==> config.mk <==
export PLATFORM = ihp-sg13g2
export DESIGN_NAME = servo_rx
export DESIGN_NICKNAME = d
export VERILOG_FILES = /design/src/rtl/servo_pkg.sv /design/src/rtl/servo_rx_channel.sv /design/src/rtl/servo_rx.sv
export SDC_FILE = /design/constraint.sdc
export NUM_CORES = 1
export LEC_CHECK = 0
export BUFFER_PORTS_ARGS = -buffer_cell sg13g2_buf_2
export CORE_MARGIN = 17
export CORE_UTILIZATION = 50
export CTS_CLUSTER_SIZE = 7
export DETAILED_ROUTE_END_ITERATION = 8
export PLACE_DENSITY = 0.81
export REMOVE_ABC_BUFFERS = 1
export SLEW_MARGIN = 30
export SYNTH_ARGS = -nofsm -noshare
export SYNTH_HDL_FRONTEND = slang
export SYNTH_SLANG_ARGS = --single-unit
==> constraint.sdc <==
create_clock -name clk_i -period 2 [get_ports clk_i]
set_input_delay 0 -clock clk_i [delete_from_list [all_inputs] [get_ports clk_i]]
set_output_delay 0 -clock clk_i [all_outputs]
set_load 0.02 [all_outputs]
==> src/rtl/servo_pkg.sv <==
// Constants and channel state encodings shared by the servo PWM link (tx and rx ends).
package servo_pkg;

  localparam int RESOLUTION = 8;
  localparam int ADDR_W     = 2;
  localparam int BASE_TICKS = 2**RESOLUTION;
  localparam int OVER_LIMIT = 2**(RESOLUTION+1);

  typedef enum logic [1:0] {
    ST_IDLE     = 2'd0,
    ST_HIGH     = 2'd1,
    ST_WAIT_LOW = 2'd2
  } chan_state_e;

endpackage

==> src/rtl/servo_rx_channel.sv <==
// One servo input: synchronizer, edge detect, pulse-width FSM and tick-to-position conversion.
module servo_rx_channel
  import servo_pkg::*;
#(
  parameter int Resolution = RESOLUTION
) (
  input  logic                  clk_i,
  input  logic                  rst_i,
  input  logic                  tick_i,
  input  logic                  in_i,
  output logic                  cap_o,
  output logic [Resolution-1:0] value_o,
  output logic                  err_o
);

  localparam int              CW       = Resolution + 2;
  localparam logic [CW-1:0]   Base     = CW'(2**Resolution);
  localparam logic [CW-1:0]   LastTick = CW'(2**(Resolution+1) - 1);

  logic [1:0]  sync_q;
  logic        prev_q;
  logic [2:0]  vld_pipe_q;
  logic        rise, fall;
  chan_state_e state_q, state_d;
  logic [CW-1:0] cnt_q, cnt_d;

  // Edges are only trusted once the sync chain and prev flop hold real samples,
  // so an input already high at reset release is not mistaken for a rising edge.
  assign rise = vld_pipe_q[2] &  sync_q[1] & ~prev_q;
  assign fall = vld_pipe_q[2] & ~sync_q[1] &  prev_q;

  always_ff @(posedge clk_i or posedge rst_i) begin
    if (rst_i) begin
      sync_q     <= '0;
      prev_q     <= 1'b0;
      vld_pipe_q <= '0;
      state_q    <= ST_IDLE;
      cnt_q      <= '0;
    end else begin
      sync_q     <= {sync_q[0], in_i};
      prev_q     <= sync_q[1];
      vld_pipe_q <= {vld_pipe_q[1:0], 1'b1};
      state_q    <= state_d;
      cnt_q      <= cnt_d;
    end
  end

  always_comb begin
    state_d = state_q;
    cnt_d   = cnt_q;
    case (state_q)
      ST_IDLE: if (rise) begin
        state_d = ST_HIGH;
        cnt_d   = '0;
      end
      ST_HIGH: begin
        if (fall) begin
          state_d = ST_IDLE;
        end else if (tick_i) begin
          if (cnt_q == LastTick) state_d = ST_WAIT_LOW;
          cnt_d = cnt_q + CW'(1);
        end
      end
      ST_WAIT_LOW: if (fall) state_d = ST_IDLE;
      default: state_d = ST_IDLE;
    endcase
  end

  always_comb begin
    cap_o   = (state_q == ST_HIGH) && fall && (cnt_q != '0);
    err_o   = (state_q == ST_HIGH) && !fall && tick_i && (cnt_q == LastTick);
    value_o = (cnt_q < Base) ? '0 : Resolution'(cnt_q - Base);
  end

endmodule

==> src/rtl/servo_rx.sv <==
// Multi-channel servo pulse-width receiver: per-channel decoders feeding a host-readable bank.
module servo_rx
  import servo_pkg::*;
#(
  parameter int Resolution   = RESOLUTION,
  parameter int AddressWidth = ADDR_W,
  parameter int Channels     = 2**AddressWidth
) (
  input  logic                    clk_i,
  input  logic                    rst_i,
  input  logic                    ce_i,
  input  logic [AddressWidth-1:0] addr_i,
  input  logic                    servoclock_i,
  input  logic [Channels-1:0]     in_i,
  output logic [Resolution-1:0]   data_o,
  output logic [Channels-1:0]     valid_o,
  output logic [Channels-1:0]     error_o
);

  logic [2:0]                           sck_q;
  logic                                 tick;
  logic [Channels-1:0]                  cap, err;
  logic [Channels-1:0][Resolution-1:0]  value;
  logic [Channels-1:0][Resolution-1:0]  bank_q, bank_d;
  logic [Channels-1:0]                  valid_q, valid_d, error_q, error_d;
  logic [Resolution-1:0]                data_q;

  assign tick = sck_q[1] & ~sck_q[2];

  for (genvar g = 0; g < Channels; g++) begin : g_ch
    servo_rx_channel #(.Resolution(Resolution)) u_ch (
      .clk_i  (clk_i),
      .rst_i  (rst_i),
      .tick_i (tick),
      .in_i   (in_i[g]),
      .cap_o  (cap[g]),
      .value_o(value[g]),
      .err_o  (err[g])
    );
  end

  // A capture overrides a same-cycle read clear so a fresh sample is never lost.
  always_comb begin
    bank_d  = bank_q;
    valid_d = valid_q;
    error_d = error_q | err;
    if (ce_i) valid_d[addr_i] = 1'b0;
    for (int i = 0; i < Channels; i++) begin
      if (cap[i]) begin
        bank_d[i]  = value[i];
        valid_d[i] = 1'b1;
      end
    end
  end

  always_ff @(posedge clk_i or posedge rst_i) begin
    if (rst_i) begin
      sck_q   <= '0;
      bank_q  <= '0;
      valid_q <= '0;
      error_q <= '0;
      data_q  <= '0;
    end else begin
      sck_q   <= {sck_q[1:0], servoclock_i};
      bank_q  <= bank_d;
      valid_q <= valid_d;
      error_q <= error_d;
      data_q  <= bank_q[addr_i];
    end
  end

  assign data_o  = data_q;
  assign valid_o = valid_q;
  assign error_o = error_q;

endmodule

==> run metrics, run 1 <==
Yosys warnings=1; layout cell share with drive strength beyond 1=0.135; CTS tree=done; synthesized area=slightly above 0.01 mm^2; DIE WIDTH=176 um; Final Cycle Share=0.712; worst vdd ir=7.89 mV; Clock Skew=0.00895 ns; worst-skew pair later-pin latency=0.36 ns; CP max stage delay=roughly 0.38 ns; CTS Root Cell=buf_8; vias in the first global route=4339; Total Power Consumption=7.30 mW; syn avg cell area=19.2 um^2; Setup Crit Path Kind=reg2reg; most used cell along the critical path=nand3_1; CTS buffer count=49; # diodes=0; Clk pwr share=0.453; CTS clk-pin slew, worst paths=roughly 0.02 ns; DRT iter0 DRCs=280; switch share=0.184; post-route cell area=between 0.01 and 0.015 mm^2; setup violators final=0; Syn-to-layout area delta=18.2%; Post-CTS Setup Repair Bufs=0; XOR/XNOR Fraction of Synth Area=0.00432; simple-gate share of the synthesized area=0.217; first-pass GRT wire length=28300 um; failing checks=fanout limit; via/cell ratio=6.82; CP max FO=6; critical-path cell list=buf_1 > nand3_1 > nor4_1 > nand3_1 > a21oi_1; htree depth=5; post-synthesis compound-gate area fraction=0.0858; Metal3 wire len=7280 um; mux share of post-synthesis cell area=0.0824; Post-route DRC=0; io pins=26; largest net degree at the start of global routing=17; RSZ-0062 raised after global routing=no; Vias=between 4000 and 5000; P_sw=1.34 mW; GRT Util Overall=0.0786; Pint=5.96 mW; CORE AREA=0.0198 mm^2; CP required=2.23 ns; Critical Path Slowest Stage Cell=nor4_1; wl on Metal2=approximately 9500 um; max-fanout violation count=1; sequential power share=0.476; sequential cell area=~0.0056 mm^2; post-detail-place hpwl=between 10000 and 15000 um; post-placement cell area=0.0102 mm^2; routability cong.=roughly 0.46; Crit. End Element=flip-flop; Die H=roughly 180 um; max_slew headroom=0.850; Logic pwr share=0.071; drt total wl=17600 um; synthesized flop and latch total=114; area of combinational cells with multiple inputs=0.00393 mm^2; pwr/cell area=612 mW/mm^2; status=finished with violations; Critical Path Start Type=flip-flop; first-pass iteration count of the detailed router=4; # rows=37; post-synthesis sequential area ratio=0.554; Lkg Pwr=roughly 590 nW; largest family of logic cells by synthesized area=simple AND/OR/NAND/NOR gates; Final Slew Violations=0; Arrival @ worst endpoint=1.65 ns; post-route ant nets=0; Max-Cap Viols=0; minimum clock period after layout=1.42 ns; Fmax=around 700 MHz; Worst-Margin Slew=0.375 ns; Hold Worst Slack=0.0549 ns; initial antenna violation count=0; IO Port Bufs=25; clk sinks=114; post-synthesis cell type count=35; Metal4 routed WL=742 um; WL per Instance=about 28 um; Hold Path Class=in2async; clk buf depth=3; Initial Util=0.509; nets=between 600 and 700; # Taps=0; Mapped Cells=between 500 and 600; Die ar.=0.0310 mm^2; # fillers=928; grt ovf=0; Final Hold Viols=0
==> synth_stat cells, drive strengths merged <==
library cell	number	area, um^2
or3	10	127
buf	42	425
tiehi	1	7.26
nand4	11	120
mux4	8	305
and3	6	76.2
and4	6	87.1
nor4	16	229
or4	7	102
nor2	34	250
xnor2	1	14.5
xor2	2	29.0
mux2	29	526
nand3b	10	127
nand2b	9	81.6
nor2b	19	187
a221oi	1	14.5
o21ai	27	245
dfrbpq	114	5580
nor3	8	72.6
inv	25	136
a21oi	25	227
or2	3	27.2
a22oi	1	10.8
and2	27	245
nand2	21	152
nand3	34	308
a21o	29	368
==> registers in the layout, indices dropped and copies added (netlist names) <==
signal                count
g_ch.u_ch.state_q         8
g_ch.u_ch.cnt_q          40
bank_q                   32
data_o                    8
sck_q                     3
valid_o                   4
error_o                   4
g_ch.u_ch.vld_pipe_q      3
g_ch.u_ch.prev_q          4
g_ch.u_ch.sync_q          8
==> per-layer routing <==
layer | vias to the layer above | GRT usage | share of wire
Metal2 | 1962 | 0.209 | 0.54
Metal3 | 157 | 0.116 | 0.41
Metal5 | - | 0 | 0
Metal1 | 2126 | - | -
Metal4 | 0 | 0 | 0.042
==> path summary, 6_finish.rpt <==
path / startpoint / slack (ns) / to / cells after the start
max: g_ch[1].u_ch.cnt_q[0] / 0.58 / g_ch[1].u_ch.state_q[1] / 5
min: rst_i / 0.05 / sck_q[2] / 3
max reg2reg: g_ch[1].u_ch.cnt_q[0] / 0.58 / g_ch[1].u_ch.state_q[1] / 5
min reg2reg: g_ch[2].u_ch.vld_pipe_q[1] / 0.19 / g_ch[0].u_ch.vld_pipe_q[2] / 0
max in group asynchronous: rst_i / 1.37 / data_o[4] / 5
min in group clk_i: servoclock_i / 0.10 / sck_q[0] / 2
==> final cells by class <==
cell class,count,share of cell area
flip-flops and latches,114,0.468
multi-input cells,344,0.330
clock buffers,49,0.126
repair buffers,75,0.0571
inverters,25,0.0114
clock inverters,14,0.00639
tie cells,1,0.000609
==> per-stage QoR <==
| step | TNS (ns) | util | setup slack, ns | instances |
|---|---|---|---|---|
| after floorplan | -18.61 | - | -0.163 | 484 |
| after global placement | 0 | 0.514 | 0.726 | 549 |
| after detailed placement | 0 | 0.514 | 0.625 | 549 |
| after CTS | 0 | 0.602 | 0.614 | 622 |
| after global routing | 0 | 0.602 | 0.491 | 622 |
| final | 0 | 0.602 | 0.577 | 622 |
==> critical path, delay by kind of cell, from the launching register on <==
| family | cells | cell delay (ns) |
|---|---|---|
| and+or+nand+nor | 3 | 0.80 |
| DFF | 1 | 0.21 |
| buffers and inverters | 1 | 0.16 |
| AOI/OAI and AO/OA | 1 | 0.12 |
==> placed cells by master (no fill, tap or decap), types with 6 or more instances in the layout <==
cell / count
nand2_1: 21
and2_1: 27
nand3_1: 34
mux4_1: 8
nand3b_1: 10
nor2_1: 33
dlygate4sd3_1: 10
buf_1: 40
nor3_1: 8
and4_1: 6
o21ai_1: 27
nor4_1: 11
nor2b_1: 15
nand4_1: 11
mux2_1: 29
buf_16: 16
a21o_1: 29
and3_1: 6
or3_1: 10
buf_2: 25
nand2b_1: 9
dfrbpq_1: 114
buf_8: 33
inv_1: 39
or4_1: 7
a21oi_1: 25
==> logic make-up after synthesis <==
kind of cell	Yosys count
flip-flops	114
multiplexers	37
XOR/XNOR	3
AND/OR/NAND/NOR	221
AO/OA/AOI/OAI	83
other	1
buffers and inverters	67
==> power by group through the flow <==
stage	Sequential (mW)	Clock [mW]	Combinational, mW
floorplan	3.49	0	0.318
global placement	3.49	0	0.467
detailed placement	3.49	0	0.482
CTS	3.47	3.32	0.510
global route	3.50	3.44	0.565
finish	3.48	3.30	0.516
==> what timing repair did <==
| action | 4_1_cts | 5_1_grt |
|---|---|---|
| gates resized for setup | 0 | 0 |
| hold buffers | 10 | 0 |
| endpoints found under the setup margin | 0 | 0 |
| hold endpoints to repair | 9 | 0 |
(Power assumes the default switching activity.)
==> run 2: changes to the inputs <==
--- a/config.mk
+++ b/config.mk
@@ -5,12 +5,13 @@
 export SDC_FILE = /design/constraint.sdc
 export NUM_CORES = 1
 export LEC_CHECK = 0
+export ABC_AREA = 1
 export BUFFER_PORTS_ARGS = -buffer_cell sg13g2_buf_2
 export CORE_MARGIN = 17
 export CORE_UTILIZATION = 50
 export CTS_CLUSTER_SIZE = 7
 export DETAILED_ROUTE_END_ITERATION = 8
-export PLACE_DENSITY = 0.81
+export PLACE_DENSITY = 0.82
 export REMOVE_ABC_BUFFERS = 1
 export SLEW_MARGIN = 30
 export SYNTH_ARGS = -nofsm -noshare
==> constraint.sdc (replaced) <==
create_clock -name clk_i -period 1.3 [get_ports clk_i]
set_input_delay 0 -clock clk_i [delete_from_list [all_inputs] [get_ports clk_i]]
set_output_delay 0 -clock clk_i [all_outputs]
set_load 0.02 [all_outputs]
==> run 2 against run 1 <==
Net effect:
- the flow still finishes with violations (fanout limit)
- design area decreased by 8.1%
- fmax grew 20%
- setup slack worse by 0.47 ns
- die area down 6.1%
- synthesized cell count increased by 5.9%
- critical endpoint is now g_ch[1].u_ch.cnt_q[9]
- critical path type unchanged
- power grew 30%
- routed wire length down 12%
- non-clock buffer count up 3
- cell count rose by 11%
- largest power group unchanged
- count of clock-buffer cells in the layout unchanged
- combinational power rose to 2.5 times the previous value
==> run metrics, run 2 <==
status=finished with violations; failing checks=fanout limit; CTS buffer count=49 (unchanged); Hold Worst Slack=0.0386 ns (-0.0164 ns); worst vdd ir=14.5 mV (+84%); Mapped Cells=557 (+5.9%); Initial Util=0.519 (+0.00972); Yosys top cell by area=dfrbpq_1; Logic pwr share=0.137 (+0.066); Post-route DRC=0 (unchanged); htree depth=5 (unchanged); most frequent cells in the layout=114 x dfrbpq_1, 88 x nand2_1, 86 x inv_1; # fillers=897 (-3.3%); RSZ-0062 raised after global routing=yes; setup violators final=0 (unchanged); Vias=4115 (-3.1%); Max-Cap Viols=0 (unchanged); syn avg cell area=16.7 um^2 (-13%); Die H=171 um (-3.1%); synthesized flop and latch total=114 (unchanged); post-synthesis sequential area ratio=0.599 (+0.0451); largest net degree at the start of global routing=17 (unchanged); CTS tree=done; Final Slew Violations=0 (unchanged); GRT Util Overall=0.0761 (-0.00252); sequential power share=0.555 (+0.079); Clock Skew=0.00812 ns (-0.000832 ns); post-synthesis cell type count=30 (-14%); Largest Register=g_ch.u_ch.cnt_q; delay-heaviest family, CP=simple AND/OR/NAND/NOR gates; pwr/cell area=869 mW/mm^2 (+42%); dominant cells by area after synthesis=dfrbpq_1 60%, nand2_1 6.8%, o21ai_1 5.6%; IO Port Bufs=25 (unchanged); WP buf/inv=3 (+2); Synth top cells by count=114 x dfrbpq_1, 88 x nand2_1, 72 x inv_1; # Taps=0 (unchanged); Final Hold Viols=0 (unchanged); initial antenna violation count=0 (unchanged); Worst-Margin Slew=0.240 ns (-0.135 ns); CTS Root Cell=buf_4; clk sinks=114 (unchanged); post-synth top area share=0.599 (+0.0451); layout cell share with drive strength beyond 1=0.203 (+0.0676); Critical Path Start Type=flip-flop; WL per Instance=22.4 um (-21%); via/cell ratio=5.96 (-13%); synthesized area=0.00933 mm^2 (-7.5%); area of combinational cells with multiple inputs=0.00318 mm^2 (-19%); max_slew headroom=0.904 (+0.0539); Post-synth top flop=dfrbpq_1; switch share=0.215 (+0.0313); top flop regs=g_ch.u_ch.cnt_q x40, bank_q x32; count leader, synth=dfrbpq_1; CP required=1.60 ns (-0.63 ns); Setup Crit Path Kind=reg2reg; routability cong.=0.473 (+2.3%); grt ovf=0 (unchanged); first-pass iteration count of the detailed router=4 (unchanged); Syn-to-layout area delta=17.5%; Lkg Pwr=508 nW (-14%); Largest register FFs=40 (unchanged); Pint=7.47 mW (+25%); clk buf depth=3 (unchanged); Die ar.=0.0291 mm^2 (-6.1%); Arrival @ worst endpoint=1.49 ns (-0.16 ns); drt total wl=15500 um (-12%); Final Cycle Share=0.915 (+0.204); DIE WIDTH=171 um (-3.1%); post-route ant nets=0 (unchanged); max-fanout violation count=1 (unchanged); CP max FO=8 (+2); sequential cell area=0.00558 mm^2 (unchanged); Hold Path Class=in2reg; DRT iter0 DRCs=269 (-3.9%); Critical Path Slowest Stage Cell=dfrbpq_1; Clk pwr share=0.309 (-0.144); # rows=35 (-5.4%); first-pass GRT wire length=25700 um (-9.2%); critical-path cell list=nand3b_1 > nor2_2 > nor2b_1 > nand3_1 > buf_8 > inv_4 > o21ai_1 > inv_1 > o21ai_1; nets=689 (+11%); minimum clock period after layout=1.19 ns (-0.233 ns); Yosys warnings=1 (unchanged); CORE AREA=0.0180 mm^2 (-9.3%); worst-skew pair later-pin latency=0.42 ns (+0.06 ns); io pins=26 (unchanged); vias in the first global route=4157 (-4.2%); P_sw=2.05 mW (+53%); commonest non-fill, non-tap cell in the layout=dfrbpq_1; # diodes=0 (unchanged); Fmax=840 MHz (+20%); CTS clk-pin slew, worst paths=0.04 ns (+0.02 ns); CP max stage delay=0.25 ns (-0.13 ns); most used cell along the critical path=o21ai_1; post-detail-place hpwl=11200 um (-8.2%); Crit. End Element=flip-flop; Setup TNS=0 ns (unchanged)
==> run 2: changes by cell type after synthesis, moves of 21 or more <==
cell | before | now
nand2_1 | 21 | 88
o21ai_1 | 27 | 58
and2_1 | 27 | 1
mux2_1 | 29 | 0
inv_1 | 25 | 72
a21o_1 | 29 | 8
==> run 2: per-layer routing <==
| layer | wire length [um] | global-route usage | vias up |
|---|---|---|---|
| Metal5 | 0 | 0 | - |
| Metal4 | 383 | 0.000938 | 0 |
| Metal3 | 6420 | 0.113 | 82 |
| Metal2 | 8680 | 0.201 | 1864 |
| Metal1 | - | - | 2169 |
==> run 2: worst paths after layout <==
| check | cells after the start | end | startpoint | slack (ns) |
|---|---|---|---|---|
| setup / recovery | 9 | g_ch[1].u_ch.cnt_q[9] | g_ch[0].u_ch.vld_pipe_q[2] | 0.11 |
| hold / removal | 2 | sck_q[0] | servoclock_i | 0.04 |
| setup reg to reg | 9 | g_ch[1].u_ch.cnt_q[9] | g_ch[0].u_ch.vld_pipe_q[2] | 0.11 |
| hold reg to reg | 0 | g_ch[0].u_ch.vld_pipe_q[2] | g_ch[2].u_ch.vld_pipe_q[1] | 0.19 |
| max in group asynchronous | 5 | data_o[3] | rst_i | 0.57 |
| min in group asynchronous | 3 | g_ch[1].u_ch.prev_q | rst_i | 0.27 |
==> run 2: per-stage QoR <==
| stage | cells | cell area, um^2 | setup slack [ns] | utilization | power (mW) |
|---|---|---|---|---|---|
| after floorplan | 550 | 9270 | -0.863 | - | 6.19 |
| after global placement | 611 | 9770 | 0.167 | 0.544 | 6.44 |
| after detailed placement | 611 | 9770 | 0.0715 | 0.544 | 6.50 |
| after CTS | 686 | 10900 | 0.0616 | 0.606 | 9.46 |
| after global routing | 691 | 11000 | -0.0215 | 0.610 | 9.93 |
| final | 691 | 11000 | 0.110 | 0.610 | 9.52 |
==> run 2: worst reg2reg max path: stages, from the launching register on <==
cell and delay (ns):
dfrbpq_1 0.25, nand3b_1 0.19, nor2_2 0.13, nor2b_1 0.06, nand3_1 0.10, buf_8 0.11, inv_4 0.04, o21ai_1 0.06
inv_1 0.05, o21ai_1 0.07
==> run 2: cell families after synthesis <==
family	count (synthesis)	share of synthesized area
AOI/OAI and AO/OA	107	0.110
xor gates and xnor gates	1	0.00156
buffers and inverters	93	0.0605
DFF	114	0.599
other	1	0.000778
and+or+nand+nor	241	0.228
==> run 2: final cells by class <==
class                      count  share of cell area
tie                            1            0.000662
clock inverter                14             0.00695
multi-input combinational    349               0.290
timing repair buffer          78              0.0686
sequential                   114               0.510
clock buffer                  49              0.0782
inverter                      86              0.0460
==> run 2: power groups by stage <==
stage	clock (mW)	combinational [mW]	sequential, mW
after floorplan	0	0.851	5.34
after global placement	0	1.13	5.31
after detailed placement	0	1.17	5.33
after CTS	2.96	1.21	5.28
after global routing	3.19	1.44	5.30
final	2.94	1.30	5.28
==> run 2: repair_timing <==
action,in CTS,in global routing
hold buffers,12,0
hold endpoints to repair,19,0
setup endpoints to repair,0,8
resized for setup,0,2
setup buffers,0,5
